[config.mk]
export PLATFORM = ihp-sg13g2
export DESIGN_NAME = intdiv_sd2_serializer
export DESIGN_NICKNAME = d
export VERILOG_FILES = /design/src/rtl/intdiv_sd2_pkg.sv /design/src/rtl/intdiv_sd2_enc.sv /design/src/rtl/intdiv_sd2_serializer.sv
export SDC_FILE = /design/constraint.sdc
export NUM_CORES = 1
export LEC_CHECK = 0
export BUFFER_PORTS_ARGS = -buffer_cell sg13g2_buf_2
export CORE_AREA = 30 30 93 96
export CTS_BUF_LIST = sg13g2_buf_8
export CTS_CLUSTER_DIAMETER = 30
export DETAILED_ROUTE_END_ITERATION = 7
export DIE_AREA = 0 0 123 126
export SLEW_MARGIN = 10
export SYNTH_ARGS = -nofsm -noshare
export SYNTH_HDL_FRONTEND = slang
export SYNTH_SLANG_ARGS = --single-unit
[constraint.sdc]
create_clock -name clk -period 1.2 [get_ports clk]
set_input_delay 0.12 -clock clk [delete_from_list [all_inputs] [get_ports clk]]
set_output_delay 0.12 -clock clk [all_outputs]
set_load 0.01 [all_outputs]
[src/rtl/intdiv_sd2_pkg.sv]
// Shared SD2 digit encodings and serializer state for the divider front end.
// Pure declarations: no logic, no latency, no flow control.
package intdiv_sd2_pkg;
    localparam logic [1:0] NEG1_pn   = 2'b01;
    localparam logic [1:0] ZERO_pn_1 = 2'b00;
    localparam logic [1:0] ZERO_pn_2 = 2'b11;
    localparam logic [1:0] POS1_pn   = 2'b10;

    localparam logic ON  = 1'b1;
    localparam logic OFF = 1'b0;

    typedef enum logic {
        IDLE = 1'b0,
        SEND = 1'b1
    } sd2_state_t;
endpackage

[src/rtl/intdiv_sd2_enc.sv]
// Recodes a two's-complement word (optionally negated) into SD2 (p,n) bit-vectors.
// Combinational, zero latency, no flow control.
module intdiv_sd2_enc #(
    parameter int WIDTH = 5
) (
    input  logic [WIDTH-1:0] op,
    input  logic             negate,
    output logic [WIDTH-1:0] p,
    output logic [WIDTH-1:0] n
);
    // The sign bit carries weight -2^(W-1); negation just swaps p and n,
    // so -(-2^(W-1)) is representable without any carry.
    assign p[WIDTH-1]   = negate  & op[WIDTH-1];
    assign n[WIDTH-1]   = ~negate & op[WIDTH-1];
    assign p[WIDTH-2:0] = negate ? '0 : op[WIDTH-2:0];
    assign n[WIDTH-2:0] = negate ? op[WIDTH-2:0] : '0;
endmodule

[src/rtl/intdiv_sd2_serializer.sv]
// Loads a 2C operand, recodes it to SD2 and streams WIDTH digits MSB-first.
// First digit one cycle after accept; holds on dig_ready=0; back-to-back reload on the last digit.
module intdiv_sd2_serializer
    import intdiv_sd2_pkg::*;
#(
    parameter int WIDTH = 5,
    localparam int CW   = $clog2(WIDTH)
) (
    input  logic             clk,
    input  logic             rst_n,
    input  logic [WIDTH-1:0] op_in,
    input  logic             negate,
    input  logic             in_valid,
    output logic             in_ready,
    output logic [1:0]       dig_out,
    output logic             dig_valid,
    input  logic             dig_ready,
    output logic             dig_last,
    output logic [CW-1:0]    dig_pos
);
    localparam logic [CW-1:0] MSB_POS = CW'(WIDTH - 1);

    sd2_state_t       r_state;
    logic [WIDTH-1:0] r_p;
    logic [WIDTH-1:0] r_n;
    logic [CW-1:0]    r_cnt;

    logic [WIDTH-1:0] w_p;
    logic [WIDTH-1:0] w_n;
    logic             w_send;
    logic             w_last;
    logic             w_load;

    intdiv_sd2_enc #(.WIDTH(WIDTH)) u_enc (
        .op     (op_in),
        .negate (negate),
        .p      (w_p),
        .n      (w_n)
    );

    assign w_send = (r_state == SEND);
    assign w_last = w_send && (r_cnt == '0);
    // in_ready depends only on state and dig_ready, never on in_valid.
    assign in_ready = !w_send || (w_last && dig_ready);
    assign w_load   = in_valid && in_ready;

    always_ff @(posedge clk or negedge rst_n) begin
        if (!rst_n) begin
            r_state <= IDLE;
            r_p     <= '0;
            r_n     <= '0;
            r_cnt   <= '0;
        end else if (w_load) begin
            r_state <= SEND;
            r_p     <= w_p;
            r_n     <= w_n;
            r_cnt   <= MSB_POS;
        end else if (w_send && dig_ready) begin
            if (r_cnt != '0) begin
                r_cnt <= r_cnt - 1'b1;
            end else begin
                r_state <= IDLE;
            end
        end
    end

    assign dig_valid = w_send;
    assign dig_last  = w_last;
    assign dig_pos   = w_send ? r_cnt : '0;
    assign dig_out   = w_send ? {r_p[r_cnt], r_n[r_cnt]} : ZERO_pn_1;
endmodule
[ihp-sg13g2_excerpts/config.mk]
# Some lines of ihp-sg13g2/config.mk
# The design's config.mk overrides what is set with ?=.
export DONT_USE_CELLS += \
sg13g2_lgcp_1 \
sg13g2_sighold \
sg13g2_slgcp_1 \
sg13g2_dfrbp_2
export IO_PLACER_V ?= Metal2
export IO_PLACER_H ?= Metal3
export MIN_ROUTING_LAYER    ?= Metal2
export MAX_ROUTING_LAYER    ?= Metal5
[ihp-sg13g2_excerpts/tech.lef]
# Some lines of ihp-sg13g2/lef/sg13g2_tech.lef
LAYER Metal2
  TYPE ROUTING ;
  DIRECTION VERTICAL ;
  PITCH 0.48 ;
  WIDTH 0.20 ;
END Metal2
LAYER Metal3
  TYPE ROUTING ;
  DIRECTION HORIZONTAL ;
  PITCH 0.42 ;
  WIDTH 0.20 ;
END Metal3
LAYER Metal4
  TYPE ROUTING ;
  DIRECTION VERTICAL ;
  PITCH 0.48 ;
  WIDTH 0.20 ;
END Metal4
LAYER Metal5
  TYPE ROUTING ;
  DIRECTION HORIZONTAL ;
  PITCH 0.42 ;
  WIDTH 0.20 ;
END Metal5
# Some lines of ihp-sg13g2/lef/sg13g2_stdcell.lef
SITE CoreSite
  CLASS CORE ;
  SIZE 0.48 BY 3.78 ;
END CoreSite
[ihp-sg13g2_excerpts/setRC.tcl]
# Some lines of ihp-sg13g2/setRC.tcl
# Resistance in kohm and capacitance in pF, per um of wire. Final timing uses extracted values instead.
set_layer_rc -layer Metal2 -resistance 2.53519E-03 -capacitance 1.69121E-04
set_layer_rc -layer Metal3 -resistance 1.54329E-03 -capacitance 1.82832E-04
set_layer_rc -layer Metal4 -resistance 6.31424E-04 -capacitance 1.66454E-04
set_layer_rc -layer Metal5 -resistance 6.84051E-04 -capacitance 8.57431E-05
set_wire_rc -signal -resistance 2.07259E-03 -capacitance 1.73072E-04
set_wire_rc -clock -resistance 2.48603E-03 -capacitance 1.44812E-04
[ihp-sg13g2_excerpts/cells.lib]
/* Parts of the Liberty data used for synthesis and timing (excerpt, values as in the source). It
   holds, for a selection of cell families, the type with the most instances after synthesis of run
   1. It also covers part of the worst setup path after synthesis of run 1. Some of that path's arcs
   have their delay table, with only the index points near the path's slews and loads. Of an arc's
   conditions, only those that set its delay on the path are kept. Other cells, attributes and
   tables are omitted. */
/* ihp-sg13g2/lib/sg13g2_stdcell_typ_1p20V_25C.lib */
library (sg13g2_stdcell_typ_1p20V_25C) {
  delay_model : table_lookup;
  capacitive_load_unit (1,pf);
  leakage_power_unit : "1pW";
  time_unit : "1ns";
  voltage_unit : "1V";
  nom_temperature : 25;
  nom_voltage : 1.2;
  operating_conditions (sg13g2_stdcell_typ_1p20V_25C) {
    process : 1;
    temperature : 25;
    voltage : 1.2;
  }
  lu_table_template (TIMING_DELAY_7x7ds1) {
    variable_1 : input_net_transition;
    variable_2 : total_output_net_capacitance;
  }
  cell (sg13g2_a21o_1) {
    area : 12.7008;
    pin (X) {
      direction : "output";
      function : "((A1*A2)+B1)";
      timing () {
        related_pin : "A2";
        timing_sense : positive_unate;
        timing_type : combinational;
        when : "!B1";
        cell_rise (TIMING_DELAY_7x7ds1) {
          index_1 ("0.0186, 0.0966");
          index_2 ("0.001, 0.0234, 0.039");
          values ( \
            "0.0846909, 0.155278, 0.199183", \
            "0.117911, 0.188922, 0.232824" \
          );
        }
      }
    }
    pin (A1) {
      direction : "input";
      capacitance : 0.00271758;
      rise_capacitance : 0.00270998;
      fall_capacitance : 0.00272519;
    }
    pin (A2) {
      direction : "input";
      capacitance : 0.00280734;
      rise_capacitance : 0.00285139;
      fall_capacitance : 0.00276328;
    }
    pin (B1) {
      direction : "input";
      capacitance : 0.00263163;
      rise_capacitance : 0.00269596;
      fall_capacitance : 0.00256731;
    }
  }
  cell (sg13g2_a21oi_1) {
    area : 9.072;
    cell_leakage_power : 114.477;
    pin (Y) {
      direction : "output";
      function : "!((A1*A2)+B1)";
    }
    pin (A1) {
      direction : "input";
      capacitance : 0.00301392;
      rise_capacitance : 0.00298592;
      fall_capacitance : 0.00304192;
    }
    pin (A2) {
      direction : "input";
      capacitance : 0.00304949;
      rise_capacitance : 0.00309582;
      fall_capacitance : 0.00300316;
    }
    pin (B1) {
      direction : "input";
      capacitance : 0.00287829;
      rise_capacitance : 0.0029488;
      fall_capacitance : 0.00280779;
    }
  }
  cell (sg13g2_and3_2) {
    area : 12.7008;
    pin (X) {
      direction : "output";
      function : "(A*B*C)";
      timing () {
        related_pin : "C";
        timing_sense : positive_unate;
        timing_type : combinational;
        cell_rise (TIMING_DELAY_7x7ds1) {
          index_1 ("0.0966, 0.174, 0.3294");
          index_2 ("0.001, 0.0468");
          values ( \
            "0.155033, 0.24422", \
            "0.177916, 0.268346", \
            "0.214039, 0.307874" \
          );
        }
      }
    }
    pin (A) {
      direction : "input";
      capacitance : 0.00255446;
      rise_capacitance : 0.00255073;
      fall_capacitance : 0.00255819;
    }
    pin (B) {
      direction : "input";
      capacitance : 0.00252396;
      rise_capacitance : 0.00257083;
      fall_capacitance : 0.00247709;
    }
    pin (C) {
      direction : "input";
      capacitance : 0.00252784;
      rise_capacitance : 0.00258596;
      fall_capacitance : 0.00246972;
    }
  }
  cell (sg13g2_dfrbpq_1) {
    area : 48.9888;
    cell_leakage_power : 510.516;
    pin (Q) {
      direction : "output";
      function : "IQ";
      timing () {
        related_pin : "CLK";
        timing_sense : non_unate;
        timing_type : rising_edge;
        cell_fall (TIMING_DELAY_7x7ds1) {
          index_1 ("0.0186, 0.0966, 0.174");
          index_2 ("0.001, 0.0234");
          values ( \
            "0.154285, 0.209118", \
            "0.191894, 0.246853", \
            "0.217177, 0.272107" \
          );
        }
      }
    }
    pin (CLK) {
      direction : "input";
      capacitance : 0.00276968;
      rise_capacitance : 0.00296935;
      fall_capacitance : 0.00253673;
    }
    pin (D) {
      direction : "input";
      capacitance : 0.00141962;
      rise_capacitance : 0.00140953;
      fall_capacitance : 0.00142972;
    }
    pin (RESET_B) {
      direction : "input";
      capacitance : 0.00508666;
      rise_capacitance : 0.00509659;
      fall_capacitance : 0.00507838;
    }
    ff (IQ,IQN) {
      clear : "RESET_B'";
      clocked_on : "CLK";
      next_state : "D";
    }
  }
  cell (sg13g2_inv_1) {
    area : 5.4432;
    cell_leakage_power : 63.0032;
    pin (Y) {
      direction : "output";
      function : "!(A)";
    }
    pin (A) {
      direction : "input";
      capacitance : 0.00286745;
      rise_capacitance : 0.0029192;
      fall_capacitance : 0.00281571;
    }
  }
  cell (sg13g2_o21ai_1) {
    area : 9.072;
    cell_leakage_power : 126.64;
    pin (Y) {
      direction : "output";
      function : "!((A1+A2)*B1)";
      timing () {
        related_pin : "A1";
        timing_sense : negative_unate;
        timing_type : combinational;
        cell_rise (TIMING_DELAY_7x7ds1) {
          index_1 ("0.0186, 0.0966, 0.174");
          index_2 ("0.001, 0.0234, 0.039");
          values ( \
            "0.0668415, 0.223627, 0.330984", \
            "0.0953483, 0.256032, 0.363672", \
            "0.113884, 0.283765, 0.391799" \
          );
        }
      }
    }
    pin (A1) {
      direction : "input";
      capacitance : 0.00337155;
      rise_capacitance : 0.00346418;
      fall_capacitance : 0.00327892;
    }
    pin (A2) {
      direction : "input";
      capacitance : 0.0033406;
      rise_capacitance : 0.00352754;
      fall_capacitance : 0.00315366;
    }
    pin (B1) {
      direction : "input";
      capacitance : 0.00320963;
      rise_capacitance : 0.00329962;
      fall_capacitance : 0.00311964;
    }
  }
  cell (sg13g2_or2_2) {
    area : 10.8864;
    pin (X) {
      direction : "output";
      function : "(A+B)";
      timing () {
        related_pin : "A";
        timing_sense : positive_unate;
        timing_type : combinational;
        cell_fall (TIMING_DELAY_7x7ds1) {
          index_1 ("0.0186, 0.0966");
          index_2 ("0.001, 0.0468");
          values ( \
            "0.120569, 0.199018", \
            "0.151225, 0.230196" \
          );
        }
      }
    }
    pin (A) {
      direction : "input";
      capacitance : 0.00245609;
      rise_capacitance : 0.00244437;
      fall_capacitance : 0.00246782;
    }
    pin (B) {
      direction : "input";
      capacitance : 0.00228363;
      rise_capacitance : 0.00233603;
      fall_capacitance : 0.00223122;
    }
  }
}
# --- After elaboration in Yosys (flattened, before gate mapping) ---
# Cells that the tools add are included.
word_totals:
  ff_bits: 14
  latch_bits: 0
  ramBits: 0
  rom_bits: 0
  inputBits: 10
  output_inout_bits: 8
  memories: 0
op_classes:
  addsub: 1
  multipliers: 0
  div_mod_pow: 0
  n_lt_le_gt_ge: 1
  n_eq_ne: 1
  shifts: 0
  mux: 14
  bitwise: 3
  reduce_logical: 12
ops:
  columns: ["op", "n"]
  rows:
  - ["$mux W3", 4]
  - ["$mux W4", 2]
  - ["$bmux W1 S3", 2]
  - ["$mux W1", 5]
  - ["$logic_and A1 B1 Y1", 4]
  - ["$lt A3 B4 Y1 const B", 1]
  - ["$reduce_and A2 Y1", 2]
  - ["$reduce_bool A2 Y1", 2]
  - ["$logic_not A3 Y1", 1]
  - ["$reduce_bool A3 Y1", 1]
  - ["$sub A3 B1 Y3 const B", 1]
  - ["$and A1 B1 Y1", 2]
  - ["$mux W2", 1]
  - ["$ne A2 B2 Y1 const B", 1]
  - ["$logic_not A1 Y1", 1]
  - ["$logic_or A1 B1 Y1", 1]
  - ["$not A1 Y1", 1]

# --- Logic depth before layout (Yosys ltp) ---
# Gate-level depths: netlist of run 1.
depth:
  depth_word: 7
  ltp_mapped: 5
  depth_no_buf: 4

# --- By module ---
# From an unflattened synthesis of run 1, not the netlist that was laid out.
hier_totals:
  cells_unflattened: 115
  hier_area_um2: 1734.5
by_module_without_submodules:
  columns: ["mod", "instances", "cells_per_inst", "area_per_inst_um2"]
  rows:
  - ["intdiv_sd2_serializer", 1, 104, 1620.2]
  - ["intdiv_sd2_enc", 1, 11, 114.3]

# --- Worst setup path after synthesis of run 1 ---
# OpenSTA, ideal clock, no wires.
synth_path:
  kind: "reg-to-reg"
  from: "register r_cnt[1]"
  to: "register r_n[1]"
  arrival_ns: 0.825
  t_required_ns: 1.083
  path_slack_ns: 0.258
  stages_incl_launch_ff: 5
  period_less_slack_ns: 0.942
  path_cell_list: "dfrbpq_1 -> or2_2 -> o21ai_1 -> and3_2 -> a21o_1"
synth_via:
  elab_chain_len: 5
synth_rtl:
  columns: ["element", "line", "rtl"]
  rows:
  - ["from (decl)", "intdiv_sd2_serializer.sv:26", "logic [CW-1:0] r_cnt;"]
  - ["from (signal assigned)", "intdiv_sd2_serializer.sv:60", "r_cnt <= r_cnt - 1'b1;"]
  - ["$logic_not A3 Y1", "intdiv_sd2_serializer.sv:42", "assign w_last = w_send && (r_cnt == '0);"]
  - ["$logic_and A1 B1 Y1", "intdiv_sd2_serializer.sv:42", null]
  - ["$logic_and A1 B1 Y1", "intdiv_sd2_serializer.sv:44", "assign in_ready = !w_send || (w_last && dig_ready);"]
  - ["$logic_or A1 B1 Y1", "intdiv_sd2_serializer.sv:44", null]
  - ["$logic_and A1 B1 Y1", "intdiv_sd2_serializer.sv:45", "assign w_load = in_valid && in_ready;"]
  - ["to (signal assigned)", "intdiv_sd2_serializer.sv:56", "r_n <= w_n;"]
  - ["to (decl)", "intdiv_sd2_serializer.sv:25", "logic [WIDTH-1:0] r_n;"]
# No other way between the ends.
# A chain may end at the register's enable or synchronous reset.

# --- Worst setup path in the final report of run 1 ---
layout_path:
  from: "register r_cnt[1]"
  to: "output in_ready"
layout_via:
  elab_chain_len: 4
layout_rtl:
  columns: ["element", "line", "rtl"]
  rows:
  - ["$logic_not A3 Y1", "intdiv_sd2_serializer.sv:42", null]
  - ["$logic_and A1 B1 Y1", "intdiv_sd2_serializer.sv:42", null]
  - ["$logic_and A1 B1 Y1", "intdiv_sd2_serializer.sv:44", null]
  - ["$logic_or A1 B1 Y1", "intdiv_sd2_serializer.sv:44", null]
  - ["to (decl)", "intdiv_sd2_serializer.sv:14", "output logic in_ready,"]
# No other way between the ends.

# --- The excerpt's cells in the synthesized netlist of run 1 ---
synth_cell_usage:
  columns: ["cell", "n", "area_um2"]
  rows:
  - ["dfrbpq_1", 14, 685.8]
  - ["a21oi_1", 12, 108.9]
  - ["inv_1", 11, 59.9]
  - ["a21o_1", 9, 114.3]
  - ["o21ai_1", 8, 72.6]
  - ["and3_2", 1, 12.7]
  - ["or2_2", 1, 10.9]
  - ["types not in the excerpt (14)", 32, 312.0]
  - ["total", 88, 1377.1]

# --- Worst setup path after synthesis of run 1, arc by arc ---
# OpenSTA, ideal clock, no wires.
synth_path_start:
  kind: "reg-to-reg"
  launch_clock_arrival_ns: 0.0000
synth_path_arcs:
  columns: ["cell", "pins", "edges", "input_slew_ns", "fanout", "load_pF", "cell_delay_ns", "out_arrival_ns"]
  rows:
  - ["dfrbpq_1", "CLK -> Q", "rise -> fall", 0.0000, 5, 0.0139, 0.1770, 0.1770]
  - ["or2_2", "A -> X", "fall -> fall", 0.0516, 4, 0.0123, 0.1529, 0.3299]
  - ["o21ai_1", "A1 -> Y", "fall -> rise", 0.0471, 4, 0.0169, 0.1898, 0.5197]
  - ["and3_2", "C -> X", "rise -> rise", 0.2014, 4, 0.0114, 0.2050, 0.7247]
  - ["a21o_1", "A2 -> X", "rise -> rise", 0.0522, 1, 0.0014, 0.1003, 0.8250]
synth_path_end:
  arrival_ns: 0.8250
  t_required_ns: 1.0834
  path_slack_ns: 0.2585

==> metrics.txt, run 1 <==
# TYPE chip_impl_metric gauge
chip_impl_metric{name="grt_pass1_wl",unit="µm"} 4470
chip_impl_info{name="crit_start",value="r_cnt[1]"} 1
chip_impl_metric{name="crit_path_max_incr_delay",unit="ps"} 200
chip_impl_metric{name="first_global_vias",unit=""} 671
chip_impl_metric{name="post_drt_wl_per_cell",unit="µm"} 26.0
chip_impl_metric{name="share_clk_of_total_power",unit="%"} 14.3
chip_impl_info{name="run_status",value="finished, final reports clean"} 1
chip_impl_metric{name="synth_cell_type_count",unit=""} 21
chip_impl_metric{name="drt-metal2-wl",unit="µm"} 1730
chip_impl_metric{name="hold_viol_final",unit=""} 0
chip_impl_info{name="synth.top_cells.by_area",value="dfrbpq_1 (50%), a21o_1 (8.3%), a21oi_1 (7.9%), o21ai_1 (5.3%), inv_1 (4.3%)"} 1
chip_impl_metric{name="detailroute.wirelength.metal3",unit="µm"} 1270
chip_impl_info{name="rsz_0062_raised_after_global_routing",value="false"} 1
chip_impl_metric{name="layout_min_cycle_time",unit="ps"} 1100
chip_impl_metric{name="detailed_place_hpwl",unit="µm"} 2440
chip_impl_metric{name="holdBufCountCts",unit=""} 0
chip_impl_metric{name="die-area",unit="mm²"} 0.0155
chip_impl_metric{name="synthDominantCellAreaShare",unit="%"} 49.8
chip_impl_metric{name="postSynthRegisterBits",unit=""} 14
chip_impl_metric{name="maxClockFrequency",unit="MHz"} 906
chip_impl_metric{name="wirelength",unit="µm"} 3010
chip_impl_metric{name="max-cap-violations",unit=""} 0
chip_impl_metric{name="final_layout_size_suffix_gt1_share",unit="%"} 20.7
chip_impl_metric{name="drtPass1Iterations",unit=""} 4
chip_impl_metric{name="cellPowerDensity",unit="mW/mm²"} 1230
chip_impl_info{name="holdCritPathClass",value="input port to register"} 1
chip_impl_metric{name="detailroute.via_count",unit=""} 676
chip_impl_metric{name="finalWeightedCongestion",unit=""} 0.486
chip_impl_metric{name="antenna_violating_nets_post_route",unit=""} 0
chip_impl_metric{name="initial_utilization",unit="%"} 34.3
chip_impl_metric{name="ioPinCount",unit=""} 18
chip_impl_metric{name="max-slew-margin-rel",unit="%"} 92.9
chip_impl_metric{name="synthesis.area_per_instance",unit="µm²"} 15.6
chip_impl_metric{name="synthesis.nets",unit=""} 98
chip_impl_info{name="worst_path_cell_chain",value="or2_2, o21ai_1, buf_2, buf_1, buf_2"} 1
chip_impl_metric{name="synth_seq_area_share",unit="%"} 49.8
chip_impl_metric{name="diodes",unit=""} 0
chip_impl_metric{name="globalRouteTotalUtil",unit="%"} 2.64
chip_impl_metric{name="timing.final.max_slew_violations",unit=""} 0
chip_impl_metric{name="required",unit="ps"} 1080
chip_impl_info{name="timing.critical_path.from_type",value="register"} 1
chip_impl_metric{name="worst_clock_skew",unit="ps"} 1.34
chip_impl_metric{name="drt_iter0_drc",unit=""} 66
chip_impl_metric{name="switching_share",unit="%"} 28.6
chip_impl_metric{name="yosysWarningCount",unit=""} 1
chip_impl_metric{name="placeableCoreArea",unit="mm²"} 0.00401
chip_impl_metric{name="area.growth.synth_to_final",unit="%"} 19.4
chip_impl_metric{name="grt_remaining_overflow",unit=""} 0
chip_impl_metric{name="final.period_utilization",unit="%"} 92.0
chip_impl_info{name="cts_tree",value="built"} 1
chip_impl_metric{name="leakagePower",unit="µW"} 0.152
chip_impl_info{name="crit_slowest_cell",value="dfrbpq_1"} 1
chip_impl_metric{name="num_rows",unit=""} 17
chip_impl_metric{name="timing.critical_path.fanout_max",unit=""} 7
chip_impl_metric{name="switching_power",unit="µW"} 577
chip_impl_metric{name="grt_start_max_net_pins",unit=""} 9
chip_impl_metric{name="synthesis.area",unit="mm²"} 0.00138
chip_impl_info{name="critical_path.most_common_cell",value="buf_2"} 1
chip_impl_metric{name="max-clock-path-buffers",unit=""} 2
chip_impl_metric{name="layout.nets",unit=""} 128
chip_impl_metric{name="die_extent_in_x",unit="µm"} 123
chip_impl_metric{name="tap_cells",unit=""} 0
chip_impl_metric{name="max_vdd_drop",unit="mV"} 7.65
chip_impl_metric{name="arrival",unit="ps"} 980
chip_impl_metric{name="remaining_drc_errors",unit=""} 0
chip_impl_info{name="rr_startpoint",value="r_cnt[1]"} 1
chip_impl_metric{name="clock_sink_total",unit=""} 14
chip_impl_metric{name="number_of_buffers_inserted_by_port_buffering",unit=""} 17
chip_impl_metric{name="setup_violations",unit=""} 0
chip_impl_metric{name="clkLatencyLatePin",unit="ps"} 130
chip_impl_metric{name="finalWorstSetupSlack",unit="ps"} 96.3
chip_impl_metric{name="internal_power",unit="µW"} 1440
chip_impl_info{name="most_instantiated_cells_after_synthesis",value="dfrbpq_1 (14), a21oi_1 (12), inv_1 (11)"} 1
chip_impl_metric{name="worst_setup_hold_path_clk_slew",unit="ps"} 30
chip_impl_info{name="clock_tree.root_cell",value="buf_8"} 1
chip_impl_metric{name="multi_input_logic_area",unit="µm²"} 591
chip_impl_metric{name="area.sequential",unit="µm²"} 686
chip_impl_metric{name="die_height",unit="µm"} 126
chip_impl_metric{name="htree_depth",unit=""} 1
chip_impl_info{name="critPathCaptureType",value="output pin"} 1
chip_impl_metric{name="route.detailed.vias_per_inst",unit=""} 5.83
chip_impl_metric{name="antenna_found_initial",unit=""} 0
chip_impl_metric{name="drv_fanout",unit=""} 0
chip_impl_metric{name="seq_power_share",unit="%"} 49.9
chip_impl_metric{name="cts_inserted_buffers",unit=""} 3
chip_impl_info{name="hold_path_startpoint",value="op_in[1]"} 1
chip_impl_info{name="ys.flop_type",value="dfrbpq_1"} 1
chip_impl_metric{name="layout.filler_cells",unit=""} 273
chip_impl_info{name="yosys.cell_count.top_type",value="dfrbpq_1"} 1
chip_impl_metric{name="timing_worst_slew_pin_value",unit="ps"} 179
chip_impl_metric{name="setup_total_negative_slack",unit="ps"} 0
chip_impl_info{name="netlist.top_cell.by_area",value="dfrbpq_1"} 1
chip_impl_info{name="worstSetupPathType",value="register to output pin"} 1
chip_impl_metric{name="portion_of_total_power_attributed_to_combinational_logic",unit="%"} 35.8
chip_impl_metric{name="pre_cts_ws",unit="ps"} 65.2
chip_impl_metric{name="synthesized_netlist_cell_count",unit=""} 88
chip_impl_metric{name="detailroute.wirelength.metal4",unit="µm"} 6
critical path, delay by kind of cell (launching register included):
kind                   cells  cell delay, ps
DFF                        1             200
AOI/OAI and AO/OA          1              90
and+or+nand+nor            1             160
buffers and inverters      3             390
flip-flops by register name, indices dropped and copies added (netlist names):
signal,cells
r_p,5
r_n,5
r_cnt,3
dig_valid,1
metal layers:
metal	up-vias	track usage (%)	share of wire, %
Metal4	0	0	0.20
Metal2	303	7.29	57
Metal5	-	0	0
Metal1	369	-	-
Metal3	4	3.74	42
power groups by stage:
| stage | logic (µW) | registers [µW] | clock network (µW) |
|---|---|---|---|
| 2_1_floorplan | 466 | 993 | 0 |
| 3_3_place_gp | 688 | 1000 | 0 |
| 3_5_place_dp | 706 | 1010 | 0 |
| 4_1_cts | 711 | 1010 | 288 |
| 5_1_grt | 812 | 1020 | 300 |
| 6_report | 723 | 1010 | 289 |
path summary, 6_finish.rpt:
| path | endpoint | slack, ps | depth (start not counted) |
|---|---|---|---|
| max | in_ready | 100 | 5 |
| min reg2reg | r_p[0] | 340 | 1 |
| min in group asynchronous | r_p[2] | 220 | 1 |
| max reg2reg | r_p[2] | 120 | 6 |
| min | r_n[1] | 180 | 2 |
| max in group asynchronous | r_n[0] | 730 | 2 |
cell type report:
cell class              instances  share of cell area (%)
inverters                      11                    3.64
repair buffers                 28                    14.3
multi-input cells              60                    36.0
clock buffers                   3                    4.30
flip-flops and latches         14                    41.7
logic make-up (layout without fill, tap and decap cells):
family                 after synthesis  in the layout  synth area share [%]
AND/OR/NAND/NOR                     27             27                  17.0
flip-flops                          14             14                  49.8
buffers and inverters               14             42                  7.25
multiplexers                         2              2                  2.64
AO/OA/AOI/OAI                       31             31                  23.3
what timing repair did:
action,CTS,global route
gates resized for setup,0,0
endpoints found under the hold margin,0,0
setup endpoints to repair,0,7
setup buffers,0,3
stage by stage:
step | cells | utilization (%) | cell area (µm²) | hold WS (ps) | total power, µW
2_1_floorplan | 88 | - | 1380 | 217 | 1460
3_3_place_gp | 110 | 38.6 | 1550 | 313 | 1690
3_5_place_dp | 110 | 38.6 | 1550 | 316 | 1720
4_1_cts | 113 | 40.4 | 1620 | 180 | 2010
5_1_grt | 116 | 41.0 | 1640 | 182 | 2130
6_report | 116 | 41.0 | 1640 | 184 | 2020
layout by cell type, fill, tap and decap left out, drive strengths merged:
cell | synthesis | routed
a21o | 9 | 9
a21oi | 12 | 12
a221oi | 1 | 1
a22oi | 1 | 1
and2 | 3 | 3
and3 | 1 | 1
buf | 3 | 31
dfrbpq | 14 | 14
inv | 11 | 11
mux2 | 2 | 2
nand2 | 5 | 5
nand2b | 3 | 3
nor2 | 8 | 8
nor2b | 2 | 2
nor3 | 3 | 3
nor4 | 1 | 1
o21ai | 8 | 8
or2 | 1 | 1
Power figures use the tool's default switching activity.
==> run 2, diff against run 1 <==
--- a/config.mk
+++ b/config.mk
@@ -11,6 +11,7 @@
 export CTS_CLUSTER_DIAMETER = 30
 export DETAILED_ROUTE_END_ITERATION = 7
 export DIE_AREA = 0 0 123 126
+export PLACE_DENSITY = 0.53
 export SLEW_MARGIN = 10
 export SYNTH_ARGS = -nofsm -noshare
 export SYNTH_HDL_FRONTEND = slang
==> metrics.txt, run 2 (same netlist as run 1, synthesis figures left out) <==
# TYPE chip_impl_metric gauge
chip_impl_info{name="run_status",value="finished, final reports clean"} 1
chip_impl_metric{name="antenna_found_initial",unit=""} 0
chip_impl_metric{name="worst-r2r-setup-slack",unit="ps"} 220
chip_impl_metric{name="remaining_drc_errors",unit=""} 0
chip_impl_info{name="layout.cells.most_common_list",value="buf_2 (18), dfrbpq_1 (14), a21oi_1 (12)"} 1
chip_impl_info{name="regToRegEndpoint",value="r_n[2]"} 1
chip_impl_metric{name="diodes",unit=""} 0
chip_impl_metric{name="detailroute.via_count",unit=""} 650
chip_impl_metric{name="wirelength",unit="µm"} 2870
chip_impl_metric{name="postCtsSetupRepairBufs",unit=""} 0
chip_impl_metric{name="setup_violations",unit=""} 0
chip_impl_metric{name="detailed_place_hpwl",unit="µm"} 2290
chip_impl_metric{name="htree_depth",unit=""} 1
chip_impl_metric{name="finalWeightedCongestion",unit=""} 0.507
chip_impl_info{name="cts_tree",value="built"} 1
chip_impl_info{name="holdCritPathClass",value="input port to register"} 1
chip_impl_metric{name="worst_setup_hold_path_clk_slew",unit="ps"} 30
chip_impl_metric{name="first_global_vias",unit=""} 712
chip_impl_info{name="reg.largest.list",value="r_n (5), r_p (5), r_cnt (3)"} 1
chip_impl_metric{name="timing.final.max_slew_violations",unit=""} 0
chip_impl_metric{name="tap_cells",unit=""} 0
chip_impl_metric{name="cts_inserted_buffers",unit=""} 3
chip_impl_metric{name="reg2reg_depth",unit=""} 5
chip_impl_metric{name="required",unit="ps"} 1080
chip_impl_metric{name="die-area",unit="mm²"} 0.0155
chip_impl_metric{name="final_layout_size_suffix_gt1_share",unit="%"} 21.9
chip_impl_metric{name="finalPower",unit="µW"} 2020
chip_impl_metric{name="placeableCoreArea",unit="mm²"} 0.00401
chip_impl_metric{name="num_rows",unit=""} 17
chip_impl_metric{name="clkLatencyLatePin",unit="ps"} 130
chip_impl_metric{name="antenna_violating_nets_post_route",unit=""} 0
chip_impl_info{name="rr_startpoint",value="r_cnt[1]"} 1
chip_impl_metric{name="whs_path_depth",unit=""} 2
chip_impl_metric{name="grt_remaining_overflow",unit=""} 0
chip_impl_metric{name="holdBufCountCts",unit=""} 0
chip_impl_metric{name="route.detailed.vias_per_inst",unit=""} 5.70
chip_impl_metric{name="drtPass1Iterations",unit=""} 4
chip_impl_metric{name="clock_sink_total",unit=""} 14
chip_impl_metric{name="max-cap-violations",unit=""} 0
chip_impl_info{name="min_to",value="r_n[1]"} 1
chip_impl_metric{name="initial_utilization",unit="%"} 34.3
chip_impl_metric{name="place_inst",unit=""} 108
chip_impl_info{name="layout.cells.most_common",value="buf_2"} 1
chip_impl_metric{name="max_vdd_drop",unit="mV"} 4.91
chip_impl_info{name="clock_tree.root_cell",value="buf_8"} 1
chip_impl_info{name="worstSetupPathType",value="register to output pin"} 1
chip_impl_metric{name="die_height",unit="µm"} 126
chip_impl_metric{name="drt_iter0_drc",unit=""} 27
chip_impl_metric{name="layout.filler_cells",unit=""} 261
chip_impl_metric{name="timing.critical_path.fanout_max",unit=""} 5
chip_impl_metric{name="timing_worst_slew_pin_value",unit="ps"} 230
chip_impl_metric{name="postCtsResizedCells",unit=""} 0
chip_impl_metric{name="globalRouteTotalUtil",unit="%"} 2.64
chip_impl_metric{name="final.period_utilization",unit="%"} 89.2
chip_impl_info{name="hold_path_startpoint",value="op_in[1]"} 1
chip_impl_metric{name="max-slew-margin-rel",unit="%"} 90.8
chip_impl_metric{name="worst_clock_skew",unit="ps"} 1.98
chip_impl_metric{name="leakagePower",unit="µW"} 0.155
chip_impl_metric{name="hold_viol_final",unit=""} 0
chip_impl_metric{name="ioPinCount",unit=""} 18
chip_impl_metric{name="cellPowerDensity",unit="mW/mm²"} 1220
chip_impl_metric{name="setup_total_negative_slack",unit="ps"} 0
chip_impl_info{name="rsz_0062_raised_after_global_routing",value="false"} 1
chip_impl_metric{name="hold_slack",unit="ps"} 182
chip_impl_info{name="critPathCaptureType",value="output pin"} 1
chip_impl_metric{name="layoutNonFillerInstCount",unit=""} 114
chip_impl_metric{name="maxClockFrequency",unit="MHz"} 935
chip_impl_metric{name="layout.nets",unit=""} 126
chip_impl_info{name="timing.critical_path.from_type",value="register"} 1
chip_impl_metric{name="max-clock-path-buffers",unit=""} 2
chip_impl_metric{name="arrival",unit="ps"} 950
chip_impl_metric{name="number_of_buffers_inserted_by_port_buffering",unit=""} 17
chip_impl_metric{name="area.growth.synth_to_final",unit="%"} 19.5
chip_impl_metric{name="drv_fanout",unit=""} 0
chip_impl_metric{name="die_extent_in_x",unit="µm"} 123
chip_impl_metric{name="post_drt_wl_per_cell",unit="µm"} 25.2
chip_impl_metric{name="pre_cts_ws",unit="ps"} 71.0
chip_impl_metric{name="finalWorstSetupSlack",unit="ps"} 130
chip_impl_metric{name="grt_pass1_wl",unit="µm"} 4490
chip_impl_metric{name="layout_min_cycle_time",unit="ps"} 1070
chip_impl_metric{name="grt_start_max_net_pins",unit=""} 9
-- run 2: cell count changes in the layout (fill, tap and decap cells not counted) --
cell | before | now
buf_1 | 10 | 7
buf_8 | 3 | 4
-- run 2: metrics by stage --
stage               area (µm²)  util, %
floorplan                 1380        -
global placement          1550     38.7
detailed placement        1550     38.7
CTS                       1620     40.5
global route              1650     41.0
finish                    1650     41.0
-- run 2: final cells by class --
cell class	instances	area [µm²]	share of cell area, %
Clock buffer	3	70.8	4.30
Inverter	11	59.9	3.64
Multi-Input combinational cell	60	591	35.9
Sequential cell	14	686	41.7
Timing Repair Buffer	26	238	14.4
-- run 2: worst max path at each step --
| stage | from | to | slack, ps | cells past startpoint |
|---|---|---|---|---|
| 2_1_floorplan | r_cnt[1] | r_n[1] | 260 | 4 |
| 3_3_place_gp | r_cnt[1] | r_n[2] | 120 | 5 |
| 3_5_place_dp | r_cnt[1] | r_n[2] | 70 | 5 |
| 4_1_cts | r_cnt[1] | in_ready | 30 | 4 |
| 5_1_grt | r_cnt[0] | dig_out[1] | 30 | 6 |
| 6_report | r_cnt[2] | dig_out[1] | 130 | 6 |
-- run 2: report_power, final --
group / total (µW) / internal [µW] / switching [µW]
logic: 719 / 342 / 376
registers: 1000 / 931 / 70.4
clock network: 295 / 185 / 110
-- run 2: routing by layer --
metal   wire length (µm)  vias to the layer above  GRT usage (%)  share of wire (%)
Metal2              1480                      289           6.12                 52
Metal5                 0                        -              0                  0
Metal3              1380                        2           4.59                 48
Metal4                 5                        0              0               0.17
Metal1                 -                      359              -                  -
-- run 2: critical path, stage by stage (launching register included) --
cell	delay, ps
dfrbpq_1	180
buf_1	100
inv_1	90
nor4_1	160
a221oi_1	70
nor3_1	110
buf_2	120
==> run 3, diff against run 2 <==
--- a/config.mk
+++ b/config.mk
@@ -5,13 +5,14 @@
 export SDC_FILE = /design/constraint.sdc
 export NUM_CORES = 1
 export LEC_CHECK = 0
+export ABC_AREA = 1
 export BUFFER_PORTS_ARGS = -buffer_cell sg13g2_buf_2
 export CORE_AREA = 30 30 93 96
 export CTS_BUF_LIST = sg13g2_buf_8
 export CTS_CLUSTER_DIAMETER = 30
 export DETAILED_ROUTE_END_ITERATION = 7
 export DIE_AREA = 0 0 123 126
-export PLACE_DENSITY = 0.53
+export PLACE_DENSITY = 0.58
 export SLEW_MARGIN = 10
 export SYNTH_ARGS = -nofsm -noshare
 export SYNTH_HDL_FRONTEND = slang
==> metrics.txt, run 3 <==
# TYPE chip_impl_metric gauge
chip_impl_metric{name="max_vdd_drop",unit="mV"} 5.69
chip_impl_metric{name="share_clk_of_total_power",unit="%"} 15.2
chip_impl_metric{name="worst_setup_hold_path_clk_slew",unit="ps"} 30
chip_impl_metric{name="grt_pass1_wl",unit="µm"} 4420
chip_impl_info{name="top_layer_in_use",value="Metal4"} 1
chip_impl_metric{name="seq_power_share",unit="%"} 51.2
chip_impl_metric{name="timing.critical_path.fanout_max",unit=""} 8
chip_impl_metric{name="postSynthRegisterBits",unit=""} 14
chip_impl_metric{name="initial_utilization",unit="%"} 39.1
chip_impl_metric{name="area.growth.synth_to_final",unit="%"} 10.9
chip_impl_metric{name="clock_sink_total",unit=""} 14
chip_impl_metric{name="cts_inserted_buffers",unit=""} 3
chip_impl_metric{name="final.period_utilization",unit="%"} 90.6
chip_impl_metric{name="placeableCoreArea",unit="mm²"} 0.00401
chip_impl_metric{name="finalPower",unit="µW"} 1890
chip_impl_metric{name="hold_slack",unit="ps"} 201
chip_impl_metric{name="switching_power",unit="µW"} 538
chip_impl_metric{name="arrival",unit="ps"} 970
chip_impl_metric{name="globalRouteTotalUtil",unit="%"} 2.56
chip_impl_metric{name="ioPinCount",unit=""} 18
chip_impl_metric{name="synth_cell_type_count",unit=""} 16
chip_impl_metric{name="post_dp_cell_area",unit="mm²"} 0.00167
chip_impl_info{name="timing.critical_path.from_type",value="register"} 1
chip_impl_metric{name="design_area",unit="mm²"} 0.00174
chip_impl_metric{name="internal_power",unit="µW"} 1350
chip_impl_metric{name="post_drt_wl_per_cell",unit="µm"} 19.8
chip_impl_info{name="layout.cells.most_common",value="nand2_1"} 1
chip_impl_info{name="most_instantiated_cells_after_synthesis",value="nand2_1 (25), dfrbpq_1 (14), inv_1 (14)"} 1
chip_impl_metric{name="first_global_vias",unit=""} 742
chip_impl_metric{name="grt_start_max_net_pins",unit=""} 9
chip_impl_metric{name="max-slew-margin-rel",unit="%"} 91.6
chip_impl_info{name="run_status",value="finished, final reports clean"} 1
chip_impl_metric{name="synthesis.area",unit="mm²"} 0.00157
chip_impl_metric{name="required",unit="ps"} 1080
chip_impl_metric{name="synthesis.area_per_instance",unit="µm²"} 13.8
chip_impl_metric{name="die_height",unit="µm"} 126
chip_impl_info{name="regToRegEndpoint",value="r_n[0]"} 1
chip_impl_metric{name="setup_violations",unit=""} 0
chip_impl_info{name="min_to",value="r_p[4]"} 1
chip_impl_metric{name="switching_share",unit="%"} 28.5
chip_impl_metric{name="final_layout_size_suffix_gt1_share",unit="%"} 25.0
chip_impl_metric{name="holdBufCountCts",unit=""} 0
chip_impl_metric{name="num_rows",unit=""} 17
chip_impl_metric{name="postCtsSetupRepairBufs",unit=""} 0
chip_impl_metric{name="synthDominantCellAreaShare",unit="%"} 43.7
chip_impl_info{name="rsz_0062_raised_after_global_routing",value="false"} 1
chip_impl_metric{name="max-cap-violations",unit=""} 0
chip_impl_metric{name="remaining_drc_errors",unit=""} 0
chip_impl_metric{name="synthesis.nets",unit=""} 124
chip_impl_info{name="reg.largest.list",value="r_n (5), r_p (5), r_cnt (3)"} 1
chip_impl_metric{name="detailroute.wirelength.metal3",unit="µm"} 1270
chip_impl_metric{name="synth_seq_area_share",unit="%"} 43.7
chip_impl_metric{name="postCtsResizedCells",unit=""} 0
chip_impl_metric{name="finalWeightedCongestion",unit=""} 0.499
chip_impl_info{name="layout.cells.most_common_list",value="nand2_1 (25), buf_2 (18), inv_1 (14), dfrbpq_1 (14)"} 1
chip_impl_metric{name="drtPass1Iterations",unit=""} 4
chip_impl_metric{name="route.detailed.vias_per_inst",unit=""} 5.10
chip_impl_info{name="hold_path_startpoint",value="in_valid"} 1
chip_impl_metric{name="drt_iter0_drc",unit=""} 52
chip_impl_metric{name="die-area",unit="mm²"} 0.0155
chip_impl_metric{name="drt-metal2-wl",unit="µm"} 1410
chip_impl_metric{name="max-clock-path-buffers",unit=""} 2
chip_impl_metric{name="layout.filler_cells",unit=""} 267
chip_impl_metric{name="yosysWarningCount",unit=""} 1
chip_impl_metric{name="detailroute.wirelength.metal4",unit="µm"} 14
chip_impl_info{name="yosys.cell_count.top_type",value="nand2_1"} 1
chip_impl_metric{name="grt_remaining_overflow",unit=""} 0
chip_impl_metric{name="wirelength",unit="µm"} 2690
chip_impl_info{name="clock_tree.root_cell",value="buf_8"} 1
chip_impl_metric{name="final_util",unit="%"} 43.4
chip_impl_info{name="holdCritPathClass",value="input port to register"} 1
chip_impl_metric{name="diodes",unit=""} 0
chip_impl_info{name="worstSetupPathType",value="register to output pin"} 1
chip_impl_metric{name="antenna_violating_nets_post_route",unit=""} 0
chip_impl_info{name="rr_startpoint",value="r_cnt[2]"} 1
chip_impl_info{name="critPathCaptureType",value="output pin"} 1
chip_impl_metric{name="setup_total_negative_slack",unit="ps"} 0
chip_impl_metric{name="portion_of_total_power_attributed_to_combinational_logic",unit="%"} 33.6
chip_impl_info{name="netlist.top_cell.by_area",value="dfrbpq_1"} 1
chip_impl_metric{name="hold_viol_final",unit=""} 0
chip_impl_info{name="synth.top_cells.by_area",value="dfrbpq_1 (44%), nand2_1 (12%), nand2_2 (8.3%), nand3_1 (6.9%), inv_1 (4.9%)"} 1
chip_impl_info{name="cts_tree",value="built"} 1
chip_impl_metric{name="cellPowerDensity",unit="mW/mm²"} 1090
chip_impl_metric{name="worst_clock_skew",unit="ps"} 1.18
chip_impl_metric{name="detailroute.via_count",unit=""} 693
chip_impl_metric{name="number_of_buffers_inserted_by_port_buffering",unit=""} 17
chip_impl_metric{name="maxClockFrequency",unit="MHz"} 920
chip_impl_metric{name="layout_min_cycle_time",unit="ps"} 1090
chip_impl_metric{name="tap_cells",unit=""} 0
chip_impl_info{name="ys.flop_type",value="dfrbpq_1"} 1
chip_impl_metric{name="worst-r2r-setup-slack",unit="ps"} 180
chip_impl_metric{name="layout.nets",unit=""} 148
chip_impl_metric{name="htree_depth",unit=""} 1
chip_impl_metric{name="timing.final.max_slew_violations",unit=""} 0
chip_impl_metric{name="whs_path_depth",unit=""} 3
chip_impl_metric{name="synthesized_netlist_cell_count",unit=""} 114
chip_impl_metric{name="die_extent_in_x",unit="µm"} 123
chip_impl_metric{name="leakagePower",unit="µW"} 0.146
chip_impl_metric{name="reg2reg_depth",unit=""} 6
chip_impl_metric{name="antenna_found_initial",unit=""} 0
chip_impl_metric{name="detailed_place_hpwl",unit="µm"} 2240
chip_impl_metric{name="clkLatencyLatePin",unit="ps"} 130
chip_impl_metric{name="drv_fanout",unit=""} 0
chip_impl_metric{name="timing_worst_slew_pin_value",unit="ps"} 212
## run 3: cell count changes after synthesis, moves of 6 or more
cell | before | now
a21o_1 | 9 | 0
nand3_1 | 0 | 12
a21oi_1 | 12 | 4
nor2b_1 | 2 | 8
nand2_2 | 0 | 12
nand2_1 | 5 | 25
o21ai_1 | 8 | 1
## run 3: per-stage QoR
step	setup slack (ps)	instances
3_3_place_gp	249	133
2_1_floorplan	344	114
3_5_place_dp	225	133
5_1_grt	7.46	136
4_1_cts	127	136
6_report	113	136
## run 3: layout make-up
| type | instances | area (µm²) | share of cell area, % |
|---|---|---|---|
| inverter | 14 | 76.2 | 4.38 |
| sequential | 14 | 686 | 39.4 |
| clock buffer | 3 | 70.8 | 4.07 |
| multi-input combinational | 81 | 700 | 40.3 |
| timing repair buffer | 24 | 207 | 11.9 |
## run 3: worst max-delay path, cell delays in order (launching register included)
cell and delay (ps):
dfrbpq_1 180, buf_1 140, inv_1 80, nor2_1 40, nor3_1 150, nor3_1 70, nor2b_1 70, buf_2 100
## run 3: how the worst max path moves through the flow
stage	cells past startpoint	slack (ps)	to	from
final	7	110	dig_out[1]	r_cnt[0]
after global placement	7	250	r_n[3]	r_cnt[2]
after CTS	8	130	dig_out[0]	r_cnt[0]
after floorplan	8	340	r_n[3]	r_cnt[0]
after global routing	7	7	dig_out[1]	r_cnt[0]
after detailed placement	7	220	r_n[0]	r_cnt[2]
## run 3: logic make-up (layout without fill, tap and decap cells)
group	after synthesis	count (layout)	synth area share (%)
AND/OR/NAND/NOR	75	75	40.8
AO/OA/AOI/OAI	5	5	2.89
XOR/XNOR	1	1	0.925
buffers and inverters	19	41	11.7
flip-flops	14	14	43.7
## run 3: per-layer routing
layer	global-route usage (%)	vias to the layer above
Metal5	0	-
Metal4	0	0
Metal3	4.34	4
Metal2	6.10	284
Metal1	-	405
## run 3: power by group through the flow
stage | Clock (µW) | Sequential [µW] | Combinational (µW)
floorplan | 0 | 961 | 518
global placement | 0 | 975 | 636
detailed placement | 0 | 973 | 642
CTS | 290 | 969 | 646
global route | 301 | 986 | 730
finish | 287 | 967 | 634
